File: src/rtl/lsu_pkg.sv
// Shared types and helpers for the load/store unit.
//   lsu_state_t : controller states
//   lsu_size_t  : access width decoded from funct3
//   lsu_bus_t   : latched data-memory request payload
//   helpers     : size decode, misalignment check, byte enables, store lane replication
package lsu_pkg;

   localparam int unsigned XLEN  = 32;
   localparam int unsigned BE_W  = 4;
   localparam int unsigned CNT_W = 8;

   typedef enum logic [1:0] {IDLE, REQ, DONE} lsu_state_t;
   typedef enum logic [1:0] {SZ_B, SZ_H, SZ_W} lsu_size_t;

   localparam logic [2:0] F3_B  = 3'b000;
   localparam logic [2:0] F3_H  = 3'b001;
   localparam logic [2:0] F3_W  = 3'b010;
   localparam logic [2:0] F3_BU = 3'b100;
   localparam logic [2:0] F3_HU = 3'b101;

   typedef struct packed {
      logic            we;
      logic [XLEN-1:0] addr;
      logic [BE_W-1:0] be;
      logic [XLEN-1:0] wdata;
   } lsu_bus_t;

   // Stores only know SB/SH; the unsigned load encodings fall back to word for stores.
   function automatic lsu_size_t lsu_size(input logic [2:0] funct3, input logic we);
      if (funct3 == F3_B || (!we && funct3 == F3_BU))      return SZ_B;
      else if (funct3 == F3_H || (!we && funct3 == F3_HU)) return SZ_H;
      else                                                 return SZ_W;
   endfunction

   function automatic logic lsu_misaligned(input lsu_size_t size, input logic [1:0] addr_lo);
      case (size)
         SZ_H:    return addr_lo[0];
         SZ_W:    return (addr_lo != 2'b00);
         default: return 1'b0;
      endcase
   endfunction

   function automatic logic [BE_W-1:0] lsu_byte_en(input lsu_size_t size, input logic [1:0] addr_lo);
      case (size)
         SZ_B:    return 4'b0001 << addr_lo;
         SZ_H:    return 4'b0011 << {addr_lo[1], 1'b0};
         default: return 4'b1111;
      endcase
   endfunction

   function automatic logic [XLEN-1:0] lsu_store_data(input lsu_size_t size, input logic [XLEN-1:0] wdata);
      case (size)
         SZ_B:    return {4{wdata[7:0]}};
         SZ_H:    return {2{wdata[15:0]}};
         default: return wdata;
      endcase
   endfunction

endpackage

File: src/rtl/lsu_load_align.sv
// Combinational load alignment: selects the addressed byte/half of the bus word
// and sign- or zero-extends it according to funct3.
//   i_rdata   : word returned by data memory
//   i_addr_lo : byte offset within the word
//   i_funct3  : RV32I load width/sign field
//   o_result  : extended load value
module lsu_load_align
   import lsu_pkg::*;
(
   input  logic [XLEN-1:0] i_rdata,
   input  logic [1:0]      i_addr_lo,
   input  logic [2:0]      i_funct3,
   output logic [XLEN-1:0] o_result
);

   logic [7:0]  w_byte;
   logic [15:0] w_half;

   // Byte lane select.
   always_comb begin
      w_byte = i_rdata[7:0];
      case (i_addr_lo)
         2'd1:    w_byte = i_rdata[15:8];
         2'd2:    w_byte = i_rdata[23:16];
         2'd3:    w_byte = i_rdata[31:24];
         default: w_byte = i_rdata[7:0];
      endcase
   end

   assign w_half = i_addr_lo[1] ? i_rdata[31:16] : i_rdata[15:0];

   // Extension; unlisted encodings return the whole word.
   always_comb begin
      o_result = i_rdata;
      case (i_funct3)
         F3_B:    o_result = {{24{w_byte[7]}}, w_byte};
         F3_BU:   o_result = {24'h000000, w_byte};
         F3_H:    o_result = {{16{w_half[15]}}, w_half};
         F3_HU:   o_result = {16'h0000, w_half};
         default: o_result = i_rdata;
      endcase
   end

endmodule

File: src/rtl/load_store_unit.sv
// RV32I load/store unit: turns an execute-stage load/store into one word-aligned
// req/ack transaction, stalls the pipeline meanwhile, and returns the extended load.
//   ex_*         : operation from the execute-stage register
//   lsu_stall    : hold PC and pipeline registers (combinational in the accept cycle)
//   lsu_done     : one-cycle completion pulse; lsu_misalign / lsu_timeout qualify it
//   lsu_rdata    : registered load result, held until the next completion
//   dmem_*       : data-memory request/acknowledge port
module load_store_unit
   import lsu_pkg::*;
#(
   parameter int unsigned MAX_WAIT = 255
)(
   input  logic            clk,
   input  logic            rst_n,
   input  logic            ex_valid,
   input  logic            ex_rd,
   input  logic            ex_wr,
   input  logic [2:0]      ex_funct3,
   input  logic [XLEN-1:0] ex_addr,
   input  logic [XLEN-1:0] ex_wdata,
   output logic            lsu_stall,
   output logic            lsu_done,
   output logic [XLEN-1:0] lsu_rdata,
   output logic            lsu_misalign,
   output logic            lsu_timeout,
   output logic            dmem_req,
   output logic            dmem_we,
   output logic [XLEN-1:0] dmem_addr,
   output logic [BE_W-1:0] dmem_be,
   output logic [XLEN-1:0] dmem_wdata,
   input  logic            dmem_ack,
   input  logic [XLEN-1:0] dmem_rdata
);

   localparam logic [CNT_W-1:0] LAST_WAIT = CNT_W'(MAX_WAIT - 1);

   lsu_state_t       r_state;
   lsu_bus_t         r_bus;
   logic             r_req;
   logic [1:0]       r_addr_lo;
   logic [2:0]       r_funct3;
   logic [CNT_W-1:0] r_wait_cnt;
   logic             r_done;
   logic             r_misalign;
   logic             r_timeout;
   logic [XLEN-1:0]  r_rdata;

   logic             w_accept;
   logic             w_we;
   lsu_size_t        w_size;
   logic             w_misalign;
   logic [XLEN-1:0]  w_load_data;

   // Accept decode; a load takes priority when both rd and wr are set.
   assign w_accept   = (r_state == IDLE) && ex_valid && (ex_rd || ex_wr);
   assign w_we       = ex_wr && !ex_rd;
   assign w_size     = lsu_size(ex_funct3, w_we);
   assign w_misalign = lsu_misaligned(w_size, ex_addr[1:0]);

   lsu_load_align u_load_align (
      .i_rdata   (dmem_rdata),
      .i_addr_lo (r_addr_lo),
      .i_funct3  (r_funct3),
      .o_result  (w_load_data)
   );

   // Controller and all registered outputs.
   always_ff @(posedge clk or negedge rst_n) begin
      if (!rst_n) begin
         r_state    <= IDLE;
         r_bus      <= '0;
         r_req      <= 1'b0;
         r_addr_lo  <= 2'b00;
         r_funct3   <= 3'b000;
         r_wait_cnt <= '0;
         r_done     <= 1'b0;
         r_misalign <= 1'b0;
         r_timeout  <= 1'b0;
         r_rdata    <= '0;
      end else begin
         r_done     <= 1'b0;
         r_misalign <= 1'b0;
         r_timeout  <= 1'b0;
         case (r_state)
            IDLE: begin
               if (w_accept) begin
                  r_addr_lo  <= ex_addr[1:0];
                  r_funct3   <= ex_funct3;
                  r_wait_cnt <= '0;
                  if (w_misalign) begin
                     // No bus cycle; complete straight away with zero data.
                     r_state    <= DONE;
                     r_done     <= 1'b1;
                     r_misalign <= 1'b1;
                     r_rdata    <= '0;
                  end else begin
                     r_state     <= REQ;
                     r_req       <= 1'b1;
                     r_bus.we    <= w_we;
                     r_bus.addr  <= {ex_addr[XLEN-1:2], 2'b00};
                     r_bus.be    <= lsu_byte_en(w_size, ex_addr[1:0]);
                     r_bus.wdata <= lsu_store_data(w_size, ex_wdata);
                  end
               end
            end
            REQ: begin
               // Ack wins over timeout when both land in the last wait cycle.
               if (dmem_ack) begin
                  r_state  <= DONE;
                  r_req    <= 1'b0;
                  r_bus.we <= 1'b0;
                  r_done   <= 1'b1;
                  if (!r_bus.we) begin
                     r_rdata <= w_load_data;
                  end
               end else if (r_wait_cnt == LAST_WAIT) begin
                  r_state   <= DONE;
                  r_req     <= 1'b0;
                  r_bus.we  <= 1'b0;
                  r_done    <= 1'b1;
                  r_timeout <= 1'b1;
                  r_rdata   <= '0;
               end else begin
                  r_wait_cnt <= CNT_W'(r_wait_cnt + 1'b1);
               end
            end
            DONE: begin
               r_state <= IDLE;
            end
            default: begin
               r_state <= IDLE;
            end
         endcase
      end
   end

   assign lsu_stall    = w_accept || (r_state == REQ);
   assign lsu_done     = r_done;
   assign lsu_misalign = r_misalign;
   assign lsu_timeout  = r_timeout;
   assign lsu_rdata    = r_rdata;
   assign dmem_req     = r_req;
   assign dmem_we      = r_bus.we;
   assign dmem_addr    = r_bus.addr;
   assign dmem_be      = r_bus.be;
   assign dmem_wdata   = r_bus.wdata;

endmodule

File: config.mk
export PLATFORM = asap7
export DESIGN_NAME = load_store_unit
export DESIGN_NICKNAME = d
export VERILOG_FILES = /design/src/rtl/lsu_pkg.sv /design/src/rtl/lsu_load_align.sv /design/src/rtl/load_store_unit.sv
export SDC_FILE = /design/constraint.sdc
export NUM_CORES = 1
export LEC_CHECK = 0
export ABC_AREA = 1
export BUFFER_PORTS_ARGS = -buffer_cell BUFx2_ASAP7_75t_R
export CAP_MARGIN = 40
export CELL_PAD_IN_SITES_DETAIL_PLACEMENT = 1
export CELL_PAD_IN_SITES_GLOBAL_PLACEMENT = 2
export CORE_UTILIZATION = 31
export CORNER = WC
export CTS_BUF_LIST = BUFx16f_ASAP7_75t_R
export DETAILED_ROUTE_END_ITERATION = 10
export GPL_TIMING_DRIVEN = 0
export HOLD_SLACK_MARGIN = 10.0
export PLACE_DENSITY = 0.83
export SYNTH_ARGS = -nofsm -noshare
export SYNTH_HDL_FRONTEND = slang
export SYNTH_HIERARCHICAL = 1
export SYNTH_MINIMUM_KEEP_SIZE = 0
export SYNTH_SLANG_ARGS = --single-unit
File: constraint.sdc
# times in ps, capacitances in fF
create_clock -name clk -period 521 [get_ports clk]
set_input_delay 78.15 -clock clk [delete_from_list [all_inputs] [get_ports clk]]
set_output_delay 78.15 -clock clk [all_outputs]
set_load 1 [all_outputs]
# After elaboration in Yosys (flattened, before gate mapping)
# Index checks and enable logic that the tools add are counted.
# word_totals
register_bits	118
inputBits	105
# op_classes
bitwise	1
eq_ne	20
add_sub_neg	1
reduce_logical	23
muxes	39
n_shift	2
# ops
op	count
$mux W32	5
$mux W69	2
$pmux W32 S2	2
$pmux W32 S4	1
$mux W8	3
$pmux W8 S3	1
$mux W16	1
$pmux W8 S2	1
$eq A3 B3 Y1 const B	4
$mux W2	6
$mux W1	11
$ne A2 B2 Y1 const B	5
$add A8 B1 Y8 const B	1
$eq A8 B8 Y1 const B	1
$pmux W1 S2	4
$pmux W4 S2	1
$reduce_and A4 Y1	2
$eq A2 B1 Y1 const B	3
$eq A2 B2 Y1 const B	3
$eq A3 B1 Y1 const B	2
$logic_not A3 Y1	2
$ne A3 B3 Y1 const B	2
$logic_and A1 B1 Y1	5
$reduce_and A5 Y1	1
10 further kinds	17

# Longest topological paths before layout
# Gate-level depths: netlist of the first run.
# depth
word_depth	12
mapped_depth	10
depth_no_buf	9

# By module
# The synthesis of the first run kept the hierarchy.
# modules_own_cells
module	cells_per_inst	area_each_um2	n_inst
load_store_unit	684	93.764	1
lsu_load_align	136	15.542	1

# Worst setup path after synthesis of the first run
# OpenSTA, ideal clock, no wires.
# synth_timing
path_type	reg-to-reg
startpoint	reg r_addr_lo[1]
endpoint	reg r_rdata[24] (netlist: lsu_rdata[24])
setup_slack_ps	71.6
arrival_ps	412.6
setup_time_ps	36.9
path_stages_with_launch	11
n_path_buf	1
required_ps	484.1
period_less_slack_ps	449.4
path_cell_list	DFFASRHQNx1 > INVx1 > INVx5 > NAND2x2 > NAND2x1 > NOR2x1 > OAI21x1 > BUFx12f > NAND3x2 > NAND2x1 > OAI21x1
# synth_between
elab_chain_len	6
word_cells_on_any_way	9
# synth_rtl
item	line	text
start, declared	load_store_unit.sv:40	logic [1:0] r_addr_lo;
start signal, assigned	load_store_unit.sv:87	r_addr_lo <= ex_addr[1:0];
$eq A2 B2 Y1 / $eq A2 B1 Y1 (equally long branches)	lsu_load_align.sv:22	case (i_addr_lo)
$pmux W8 S3	lsu_load_align.sv:22	
$pmux W32 S4 (*)	lsu_load_align.sv:35	case (i_funct3)
via w_load_data[24]	load_store_unit.sv:52	logic [XLEN-1:0] w_load_data;
$mux W32 (*)	load_store_unit.sv:113	if (!r_bus.we) begin
$mux W32 (*)	load_store_unit.sv:108	if (dmem_ack) begin
$pmux W32 S2 (*)	load_store_unit.sv:84	case (r_state)
end signal, assigned	load_store_unit.sv:114	r_rdata <= w_load_data;
end, declared	load_store_unit.sv:46	logic [XLEN-1:0] r_rdata;
# Mark *: on every way through the listed nets, which the timed path passes. The rest lies on a longest branch. The select of a mux whose other input is x is not followed.
# A chain may end at the register's enable or synchronous reset.

# Worst setup path after layout of the first run
# layout_timing
startpoint	reg r_state[0]
endpoint	reg r_bus, in the netlist dmem_wdata[25]
# layout_between
elab_chain_len	4
# layout_rtl
item	line	text
start, declared	load_store_unit.sv:37	lsu_state_t r_state;
start signal, assigned	load_store_unit.sv:70	r_state <= IDLE;
start signal, assigned	load_store_unit.sv:92	r_state <= DONE;
start signal, assigned	load_store_unit.sv:97	r_state <= REQ;
$logic_not A2 Y1 (*)	load_store_unit.sv:55, load_store_unit.sv:84	
$logic_and A1 B1 Y1 (2 in a row)	load_store_unit.sv:55	assign w_accept = (r_state == IDLE) && ex_valid && (ex_rd || ex_wr);
$reduce_and A3 Y1 (no source line) (*)	n/a	
end, declared	load_store_unit.sv:38	lsu_bus_t r_bus;
# Every way passes the cells marked *; elsewhere a longest branch is shown, timed or not.

==> out/summary.txt, run 1 <==
CP endpoint kind: flip-flop
IO Port Bufs: 208
first-pass GRT wire length: 4.28 mm
grt ovf: 0
max-cap viol count: 0
Synth Warn #: 33
syn avg cell area: 0.133 um^2
VDD IR max: 3310 uV
DRC Markers: 0
Die Width: 20.8 um
Critical Path Source Type: flip-flop
GRT Total Usage: 8.01%
crit path from: r_state[0]
r2r worst-path depth: 7
Sw Ratio: 39.9%
share of post-route cells with drive strength above 1: 29.6%
worst slew pin tran: 166 ps
gr busiest metal: M2
Hold Path Class: input port to async pin
most frequent cells in the layout: 234 x BUFx2, 157 x INVx1, 126 x NAND2x1
M4 routed wirelength: 238 um
reg2reg start: r_state[0]
Area Overhead vs Synth: 29.7%
DP Area: 135 um^2
Die Ht: 20.8 um
Post-DRT Antenna Nets: 0
H-tree levels: 4
normalized max-slew margin: 48.3%
Worst Skew: 8.09 ps
period utilization: 95.8%
min cycle time layout: 499 ps
clock power share: 25.5%
Buffers & Inverters on Critical Path: 2
pwr/cell area: 8000 nW/um^2
outcome: completed
M4 Use GR: 3.60%
Switch Pwr: 0.453 mW
slowest CP cell: DFFASRHQNx1
DR vias: 8,045
Top delay family on crit path: simple AND/OR/NAND/NOR gates
CTS Buffer Depth: 2
internal power: 0.680 mW
Max Slew Vio Count: 0
Final nets: 1,277
Ant. Diodes: 0
Setup CP Type: flip-flop to flip-flop
Setup WS post-layout: 22.1 ps
Final Hold Fails: 0
cts bufs inserted: 17
Seq cells post-synth: 118
First-pass DRT Iterations: 4
GPL Wtd Cong: 0.553
DR WL/cell: 2.10 um
synth unique cells: 28
Clock transition at path regs: 16 ps
clk sink count: 118
setup TNS: 0 ps
Reg power frac: 28.5%
Routed Wire Length: 2.78 mm
Critical Path AT: 543 ps
Final Cell Area: 142 um^2
Worst Setup EP: dmem_wdata[25]
Die ar.: 432 um^2
unrepaired setup endpoints after global routing: no
Top FF cell, synth: DFFASRHQNx1
worst slack, placed: -19.7 ps
flop-to-flop setup slack: 22 ps
Vias/cell: 6.08
Synth async-reset ratio: 100%
grt M2 use: 17.5%
f_max: 2000 MHz
site row count: 69
Setup Viol. Count Final: 0
HPWL after DPL: 2.24 mm
cells after synthesis: 820
largest stage delay on the critical path: 115 ps
Post-Syn Area: 109 um^2
Initial Utilization: 31.3%
Pleak: 1420 nW
drt first-iter violations: 118
Final Instance Count excl. Fillers: 1,323
Root Driver: BUFx16f
r2r endpoint: dmem_wdata[25]
Comb power frac: 46.0%
core area: 349 um^2
# IOs: 211
wl on M2: 1.09 mm
CTS tree: done
most common cell after layout, fill and taps aside: BUFx2
vias in the first global route: 8,031
placed instance count: 1,287
Crit Path Max Fanout: 10
M3 wire length: 1.27 mm
sequential fraction of the synthesis area: 40.9%
GR Util M3: 15.2%
crit path cell chain: AND2x2 -> INVx1 -> NOR2x1 -> NAND2x2 -> BUFx2 -> NAND2x1 -> OAI21x1
WP depth: 7
largest net degree at the start of global routing: 35
Crit path required time: 565 ps
Worst-Skew Late Latency: 84 ps
-- cell usage after synthesis, types with 10 or more instances --
master / count / area (um^2)
INVx1: 155 / 6.78
OA21x2: 11 / 1.12
OAI21x1: 125 / 14.6
AND2x2: 26 / 2.27
DFFASRHQNx1: 118 / 44.7
AOI21x1: 49 / 5.72
BUFx3: 10 / 0.875
AOI22x1: 14 / 2.04
AO21x1: 18 / 1.57
NAND2x1: 127 / 11.1
BUFx2: 26 / 1.90
NAND3x1: 22 / 3.53
NAND2x2: 11 / 1.60
NOR2x1: 79 / 6.91
-- repair_timing --
| action | CTS | global route |
|---|---|---|
| gates resized for setup | 0 | 5 |
| setup buffers | 0 | 3 |
| gates cloned | 0 | 0 |
| endpoints found under the hold margin | 28 | 0 |
| setup endpoints to repair | 4 | 30 |
| pin swaps | 0 | 1 |
| hold buffers | 1 | 0 |
-- worst reg2reg max path, stage by stage (launching register included) --
cell and delay (ps):
DFFASRHQNx1 115, AND2x2 55, INVx1 32, NOR2x1 62, NAND2x2 65, BUFx2 83
NAND2x1 33, OAI21x1 16
-- worst min path at each step --
stage | end | slack (ps) | depth (start not counted) | startpoint
finish | dmem_addr[19] | 17 | 2 | rst_n
global placement | dmem_we | 82 | 1 | dmem_we
global route | dmem_addr[19] | 17 | 2 | rst_n
floorplan | dmem_addr[10] | 50 | 0 | rst_n
detailed placement | dmem_addr[4] | 84 | 1 | dmem_addr[4]
CTS | dmem_addr[9] | 16 | 2 | rst_n
-- power groups by stage --
| stage | Combinational, mW | Clock (mW) | Sequential (mW) |
|---|---|---|---|
| floorplan | 0.380 | 0 | 0.322 |
| global placement | 0.521 | 0 | 0.326 |
| detailed placement | 0.526 | 0 | 0.327 |
| CTS | 0.528 | 0.294 | 0.324 |
| global route | 0.555 | 0.302 | 0.328 |
| finish | 0.522 | 0.289 | 0.323 |
-- final cells by class --
| class | instances | area, um^2 |
|---|---|---|
| buffer | 43 | 4.07 |
| clock buffer | 17 | 5.45 |
| clock inverter | 15 | 1.09 |
| fill | 2245 | 207 |
| inverter | 157 | 6.94 |
| multi-input combinational | 500 | 53.7 |
| sequential | 118 | 44.7 |
| tap | 138 | 4.02 |
| tie | 120 | 5.25 |
| timing repair buffer | 215 | 16.5 |
-- metrics by stage --
stage                     power (mW)  hold WS (ps)  utilization (%)
after global placement         0.847          82.2             38.3
after detailed placement       0.852          84.1             38.6
final                           1.13          16.8             40.6
after CTS                       1.15          15.7             40.5
after global routing            1.18          17.0             40.6
after floorplan                0.702          49.9                -
-- state kept, by name (all words and copies together), names as in the netlist --
| register | count |
|---|---|
| lsu_misalign | 1 |
| dmem_we | 1 |
| r_funct3 | 3 |
| r_addr_lo | 2 |
| dmem_req | 1 |
| lsu_timeout | 1 |
| r_wait_cnt | 8 |
| dmem_addr | 30 |
| dmem_wdata | 32 |
| r_state | 2 |
| lsu_done | 1 |
| lsu_rdata | 32 |
| dmem_be | 4 |
-- logic make-up after synthesis --
kind of cell,synth area share [%]
DFF,40.9
AOI/OAI and AO/OA,23.3
and+or+nand+nor,25.7
other,0.0800
buffers and inverters,10.0
-- metal layers --
layer | vias up | share of wire [%]
M5 | 6 | 6.3
M6 | 4 | 0
M2 | 4397 | 39
M3 | 367 | 46
M7 | - | 0
M1 | 3116 | -
M4 | 155 | 8.6
No activity file was read; power rests on OpenSTA's default activity.
==> inputs of run 2 (changes only) <==
--- a/config.mk
+++ b/config.mk
@@ -17,6 +17,7 @@
 export GPL_TIMING_DRIVEN = 0
 export HOLD_SLACK_MARGIN = 10.0
 export PLACE_DENSITY = 0.83
+export RECOVER_POWER = 50
 export SYNTH_ARGS = -nofsm -noshare
 export SYNTH_HDL_FRONTEND = slang
 export SYNTH_HIERARCHICAL = 1
==> run 2 against run 1 <==
Global-route usage did not move. Wire length about the same. Largest power group unchanged. Critical path depth did not move. Maximum frequency about the same. Via count rose by 0.11%. Clock-buffer cell count did not move. First-iteration DRC count grew 2.5%. Die area is the same. Total power fell by 0.11%.
==> out/summary.txt, run 2 (synthesis results as in run 1) <==
outcome: completed
Worst Skew: 7.32 ps
Final Hold Fails: 0
Final Cell Area: 141 um^2
most common cell after layout, fill and taps aside: BUFx2
grt ovf: 0
normalized max-slew margin: 30.6%
CTS tree: done
Routed Wire Length: 2.78 mm
vias in the first global route: 8,031
crit path from: r_state[0]
Max Slew Vio Count: 0
Die Ht: 20.8 um
Clock transition at path regs: 16 ps
min-delay src: ex_addr[31]
min cycle time layout: 499 ps
worst slew pin tran: 222 ps
drt first-iter violations: 121
GPL Wtd Cong: 0.553
Reg area: 44.7 um^2
Setup WS post-layout: 22.1 ps
gr busiest metal: M2
Final nets: 1,277
GR Util M3: 15.2%
reg2reg start: r_state[0]
IO Port Bufs: 208
CP endpoint kind: flip-flop
H-tree levels: 4
cts bufs inserted: 17
DR vias: 8,054
largest net degree at the start of global routing: 35
Worst-Skew Late Latency: 84 ps
worst slack, placed: -19.7 ps
Die Width: 20.8 um
Hold Path Class: input port to flip-flop
# IOs: 211
Overall Power: 1.13 mW
first-pass GRT wire length: 4.28 mm
HPWL after DPL: 2.24 mm
GRT Total Usage: 8.01%
CTS Buffer Depth: 2
share of post-route cells with drive strength above 1: 29.6%
most frequent cells in the layout: 237 x BUFx2, 157 x INVx1, 126 x NAND2x1
Ant. Diodes: 0
First-pass DRT Iterations: 4
DP Area: 135 um^2
site row count: 69
area of the multi-input gates: 53.7 um^2
period utilization: 95.8%
# fillers: 2,247
f_max: 2000 MHz
grt M2 use: 17.5%
Crit path required time: 565 ps
Critical Path AT: 543 ps
Critical Path Source Type: flip-flop
Vias/cell: 6.09
largest stage delay on the critical path: 115 ps
DRC Markers: 0
VDD IR max: 3310 uV
Area Overhead vs Synth: 29.2%
Die ar.: 432 um^2
slowest CP cell: DFFASRHQNx1
Post-DRT Antenna Nets: 0
M4 Use GR: 3.60%
Crit Path Max Fanout: 10
max-cap viol count: 0
Root Driver: BUFx16f
crit path cell chain: AND2x2 -> INVx1 -> NOR2x1 -> NAND2x2 -> BUFx2 -> NAND2x1 -> OAI21x1
pwr/cell area: 8030 nW/um^2
Setup Viol. Count Final: 0
DR WL/cell: 2.10 um
core area: 349 um^2
Initial Utilization: 31.3%
Setup CP Type: flip-flop to flip-flop
Pleak: 1410 nW
clk sink count: 118
unrepaired setup endpoints after global routing: no
[run 2: cell types whose count changed in the layout (fill, tap and decap cells not counted)]
cell,before,now
BUFx16f,20,18
BUFx2,234,237
BUFx6f,6,5
[run 2: final timing paths]
path,slack [ps],cells after the start,endpoint
setup reg to reg,22,7,dmem_wdata[25]
hold / removal,25,3,dmem_addr[31]
min in group asynchronous,53,2,dmem_addr[19]
max in group asynchronous,41,5,dmem_wdata[9]
hold reg to reg,83,1,dmem_addr[7]
setup / recovery,22,7,dmem_wdata[25]
[run 2: area by class of cell]
type | count | area share [%]
plain buffers | 43 | 2.88
well taps | 138 | 2.85
tie cells | 120 | 3.72
repair buffers | 215 | 11.3
inverters | 157 | 4.92
flip-flops and latches | 118 | 31.7
clock buffers | 17 | 3.86
multi-input cells | 500 | 38.0
clock inverters | 15 | 0.774
[run 2: per-layer routing]
layer | wire length (um) | part of all wire (%) | vias to the layer above
M4 | 239 | 8.6 | 155
M2 | 1090 | 39 | 4402
M1 | - | - | 3116
M7 | 0 | 0 | -
M5 | 177 | 6.4 | 6
M3 | 1270 | 46 | 371
M6 | 0 | 0 | 4
[run 2: worst max-delay path, delay by kind of cell, from the launching register on]
family / cells / cell delay, ps
AOI/OAI and AO/OA: 1 / 16
buffers and inverters: 2 / 113
DFF: 1 / 115
and+or+nand+nor: 4 / 210
[run 2: power by group]
part	internal [mW]	switching, mW
registers	0.287	0.0360
logic	0.209	0.311
clock network	0.183	0.106
[run 2: per-stage QoR]
stage                     TNS [ps]  cells  utilization [%]  hold WS (ps)
after floorplan                  0    938                -          49.9
after global placement        -779   1284             38.3          82.2
after detailed placement      -884   1287             38.6          84.1
after CTS                    -3.34   1320             40.5          15.7
after global routing             0   1323             40.4          24.4
final                            0   1323             40.4          25.5
[run 2: what timing repair did]
item	in CTS	in global routing
pin swaps	0	1
setup buffers	0	3
hold buffers	1	0
gates resized for setup	0	5
hold endpoints to repair	28	0
setup endpoints to repair	4	30
==> inputs of run 3 (changes only) <==
--- a/config.mk
+++ b/config.mk
@@ -5,7 +5,6 @@
 export SDC_FILE = /design/constraint.sdc
 export NUM_CORES = 1
 export LEC_CHECK = 0
-export ABC_AREA = 1
 export BUFFER_PORTS_ARGS = -buffer_cell BUFx2_ASAP7_75t_R
 export CAP_MARGIN = 40
 export CELL_PAD_IN_SITES_DETAIL_PLACEMENT = 1
@@ -16,7 +15,7 @@
 export DETAILED_ROUTE_END_ITERATION = 10
 export GPL_TIMING_DRIVEN = 0
 export HOLD_SLACK_MARGIN = 10.0
-export PLACE_DENSITY = 0.83
+export PLACE_DENSITY = 0.85
 export RECOVER_POWER = 50
 export SYNTH_ARGS = -nofsm -noshare
 export SYNTH_HDL_FRONTEND = slang
==> run 3 against run 2 <==
Cell count down 9.3%. Register-to-register slack better by 8 ps. Non-clock buffer count grew 6. Cell area shrank 9.4%. Synthesized cell count decreased by 14%. Critical path depth rose by 2. Flip-flop and latch count stayed put.
==> out/summary.txt, run 3 <==
Critical Path Source Type: flip-flop
cts bufs inserted: 17
unrepaired setup endpoints after global routing: no
Crit path required time: 567 ps
Routed Wire Length: 2.68 mm
Critical Path AT: 537 ps
vias in the first global route: 7,476
Reg area: 44.7 um^2
largest net degree at the start of global routing: 43
core area: 310 um^2
Clock transition at path regs: 15 ps
syn avg cell area: 0.137 um^2
Hold Slack: 43.3 ps
DR WL/cell: 2.24 um
site row count: 65
# IOs: 211
Post-DRT Antenna Nets: 0
Die Width: 19.7 um
Synth async-reset ratio: 100%
Root Driver: BUFx16f
period utilization: 94.2%
pwr/cell area: 7290 nW/um^2
drt first-iter violations: 202
Post-Syn Area: 97.0 um^2
Yosys top cell by area: DFFASRHQNx1
top cells by count, synth: 140 x INVx1, 118 x DFFASRHQNx1, 87 x AO21x1, 54 x AND2x2, 48 x NAND2x1
H-tree levels: 4
sequential fraction of the synthesis area: 46.1%
worst slew pin tran: 311 ps
DP Area: 122 um^2
first-pass GRT wire length: 4.09 mm
First-pass DRT Iterations: 4
synth unique cells: 38
Max Slew Vio Count: 0
Setup Viol. Count Final: 0
most common cell after layout, fill and taps aside: BUFx2
CTS resizes: 0
DR vias: 7,835
Ant. Diodes: 0
area of the multi-input gates: 40.6 um^2
top-count cell post-synth: INVx1
Top FF cell, synth: DFFASRHQNx1
grt ovf: 0
outcome: completed
Worst-Skew Late Latency: 82 ps
clk sink count: 118
GPL Wtd Cong: 0.548
HPWL after DPL: 2.09 mm
Die ar.: 387 um^2
Initial Utilization: 31.3%
setup TNS: 0 ps
cells after synthesis: 709
min cycle time layout: 491 ps
Final nets: 1,162
top cells by area, synth: DFFASRHQNx1 46%, AO21x1 7.8%, INVx1 6.3%, AND2x2 4.9%, NAND2x1 4.3%
Overall Power: 0.932 mW
normalized max-slew margin: 2.95%
most frequent cells in the layout: 236 x BUFx2, 142 x INVx1, 118 x DFFASRHQNx1, 118 x TIEHIx1, 87 x AO21x1
Die Ht: 19.7 um
Final Hold Fails: 0
Seq cells post-synth: 118
# fillers: 2,035
Setup CP Type: flip-flop to flip-flop
VDD IR max: 3140 uV
Worst Skew: 7.44 ps
Crit Path Max Fanout: 10
CP endpoint kind: flip-flop
GRT Total Usage: 8.54%
DRC Markers: 0
Hold Path Class: input port to flip-flop
Vias/cell: 6.53
CTS tree: done
IO Port Bufs: 207
Area Overhead vs Synth: 31.9%
CTS Buffer Depth: 2
f_max: 2040 MHz
top cell type's share of synthesized area: 46.1%
Setup WS post-layout: 30.3 ps
share of post-route cells with drive strength above 1: 39.5%
Pleak: 1330 nW
worst slack, placed: 11.6 ps
Final Cell Area: 128 um^2
Synth Warn #: 33
max-cap viol count: 0
[run 3: cell count changes after synthesis, sizes merged, moves of 21 or more]
cell	previous run	this run
OAI21	125	1
NAND2	138	48
NOR2	85	7
AO21	18	87
AND3	3	41
AND2	26	55
AOI21	49	21
NAND3	26	0
OA211	0	21
[run 3: power breakdown]
part | switching (mW) | leakage [nW] | total (mW) | internal, mW
Clock | 0.106 | 137 | 0.290 | 0.183
Combinational | 0.170 | 930 | 0.343 | 0.172
Sequential | 0.0285 | 265 | 0.299 | 0.270
[run 3: cell families (layout without fill, tap and decap cells)]
kind of cell              count (synthesis)  after routing  synth area share [%]
AOI/OAI and AO/OA                       217            217                  25.3
xor gates and xnor gates                  6              6                 0.992
buffers and inverters                   194            437                  11.8
DFF                                     118            118                  46.1
other                                     2            120                0.0902
and+or+nand+nor                         172            172                  15.7
[run 3: worst paths after layout]
kind	slack [ps]	endpoint	depth (start not counted)	start
min reg2reg	85	dmem_wdata[30]	1	dmem_wdata[30]
max in group asynchronous	52	dmem_we	4	rst_n
min in group asynchronous	62	lsu_rdata[27]	2	rst_n
min	43	lsu_timeout	3	dmem_ack
max reg2reg	30	lsu_rdata[21]	9	r_funct3[1]
max	30	lsu_rdata[21]	9	r_funct3[1]
[run 3: cell type report]
class	instances	share of cell area (%)
flip-flops and latches	118	35.0
multi-input cells	395	31.8
repair buffers	212	12.1
inverters	141	4.86
clock buffers	17	4.26
tie cells	120	4.10
plain buffers	52	4.07
well taps	130	2.96
clock inverters	15	0.878
[run 3: through the flow]
step,util [%],std cells
after floorplan,-,827
after global placement,39.0,1164
after detailed placement,39.3,1166
after CTS,41.5,1200
after global routing,41.3,1200
final,41.3,1200
[run 3: critical path, cell delays in order, from the launching register on]
cell and delay [ps]:
DFFASRHQNx1 78, INVx1 21, BUFx4f 39, INVx4 26, AND3x1 61, AO32x2 72
BUFx3 50, AO221x1 46, AND3x1 37, AO21x1 24
[run 3: metal layers]
| metal | wire length, um | global-route usage [%] | part of all wire [%] | vias to the layer above |
|---|---|---|---|---|
| M1 | - | - | - | 2929 |
| M2 | 1070 | 19.4 | 40 | 4291 |
| M3 | 1180 | 15.6 | 44 | 499 |
| M4 | 321 | 4.25 | 12 | 114 |
| M5 | 114 | 2.88 | 4.3 | 2 |
| M6 | 0 | 0 | 0 | 0 |
| M7 | 0 | 0 | 0 | - |
[run 3: timing repair]
action                                  in CTS  in global routing
setup buffers                                2                  0
gates cloned                                 0                  0
endpoints found under the hold margin        0                  8
hold buffers                                 0                  1
endpoints found under the setup margin       1                  1
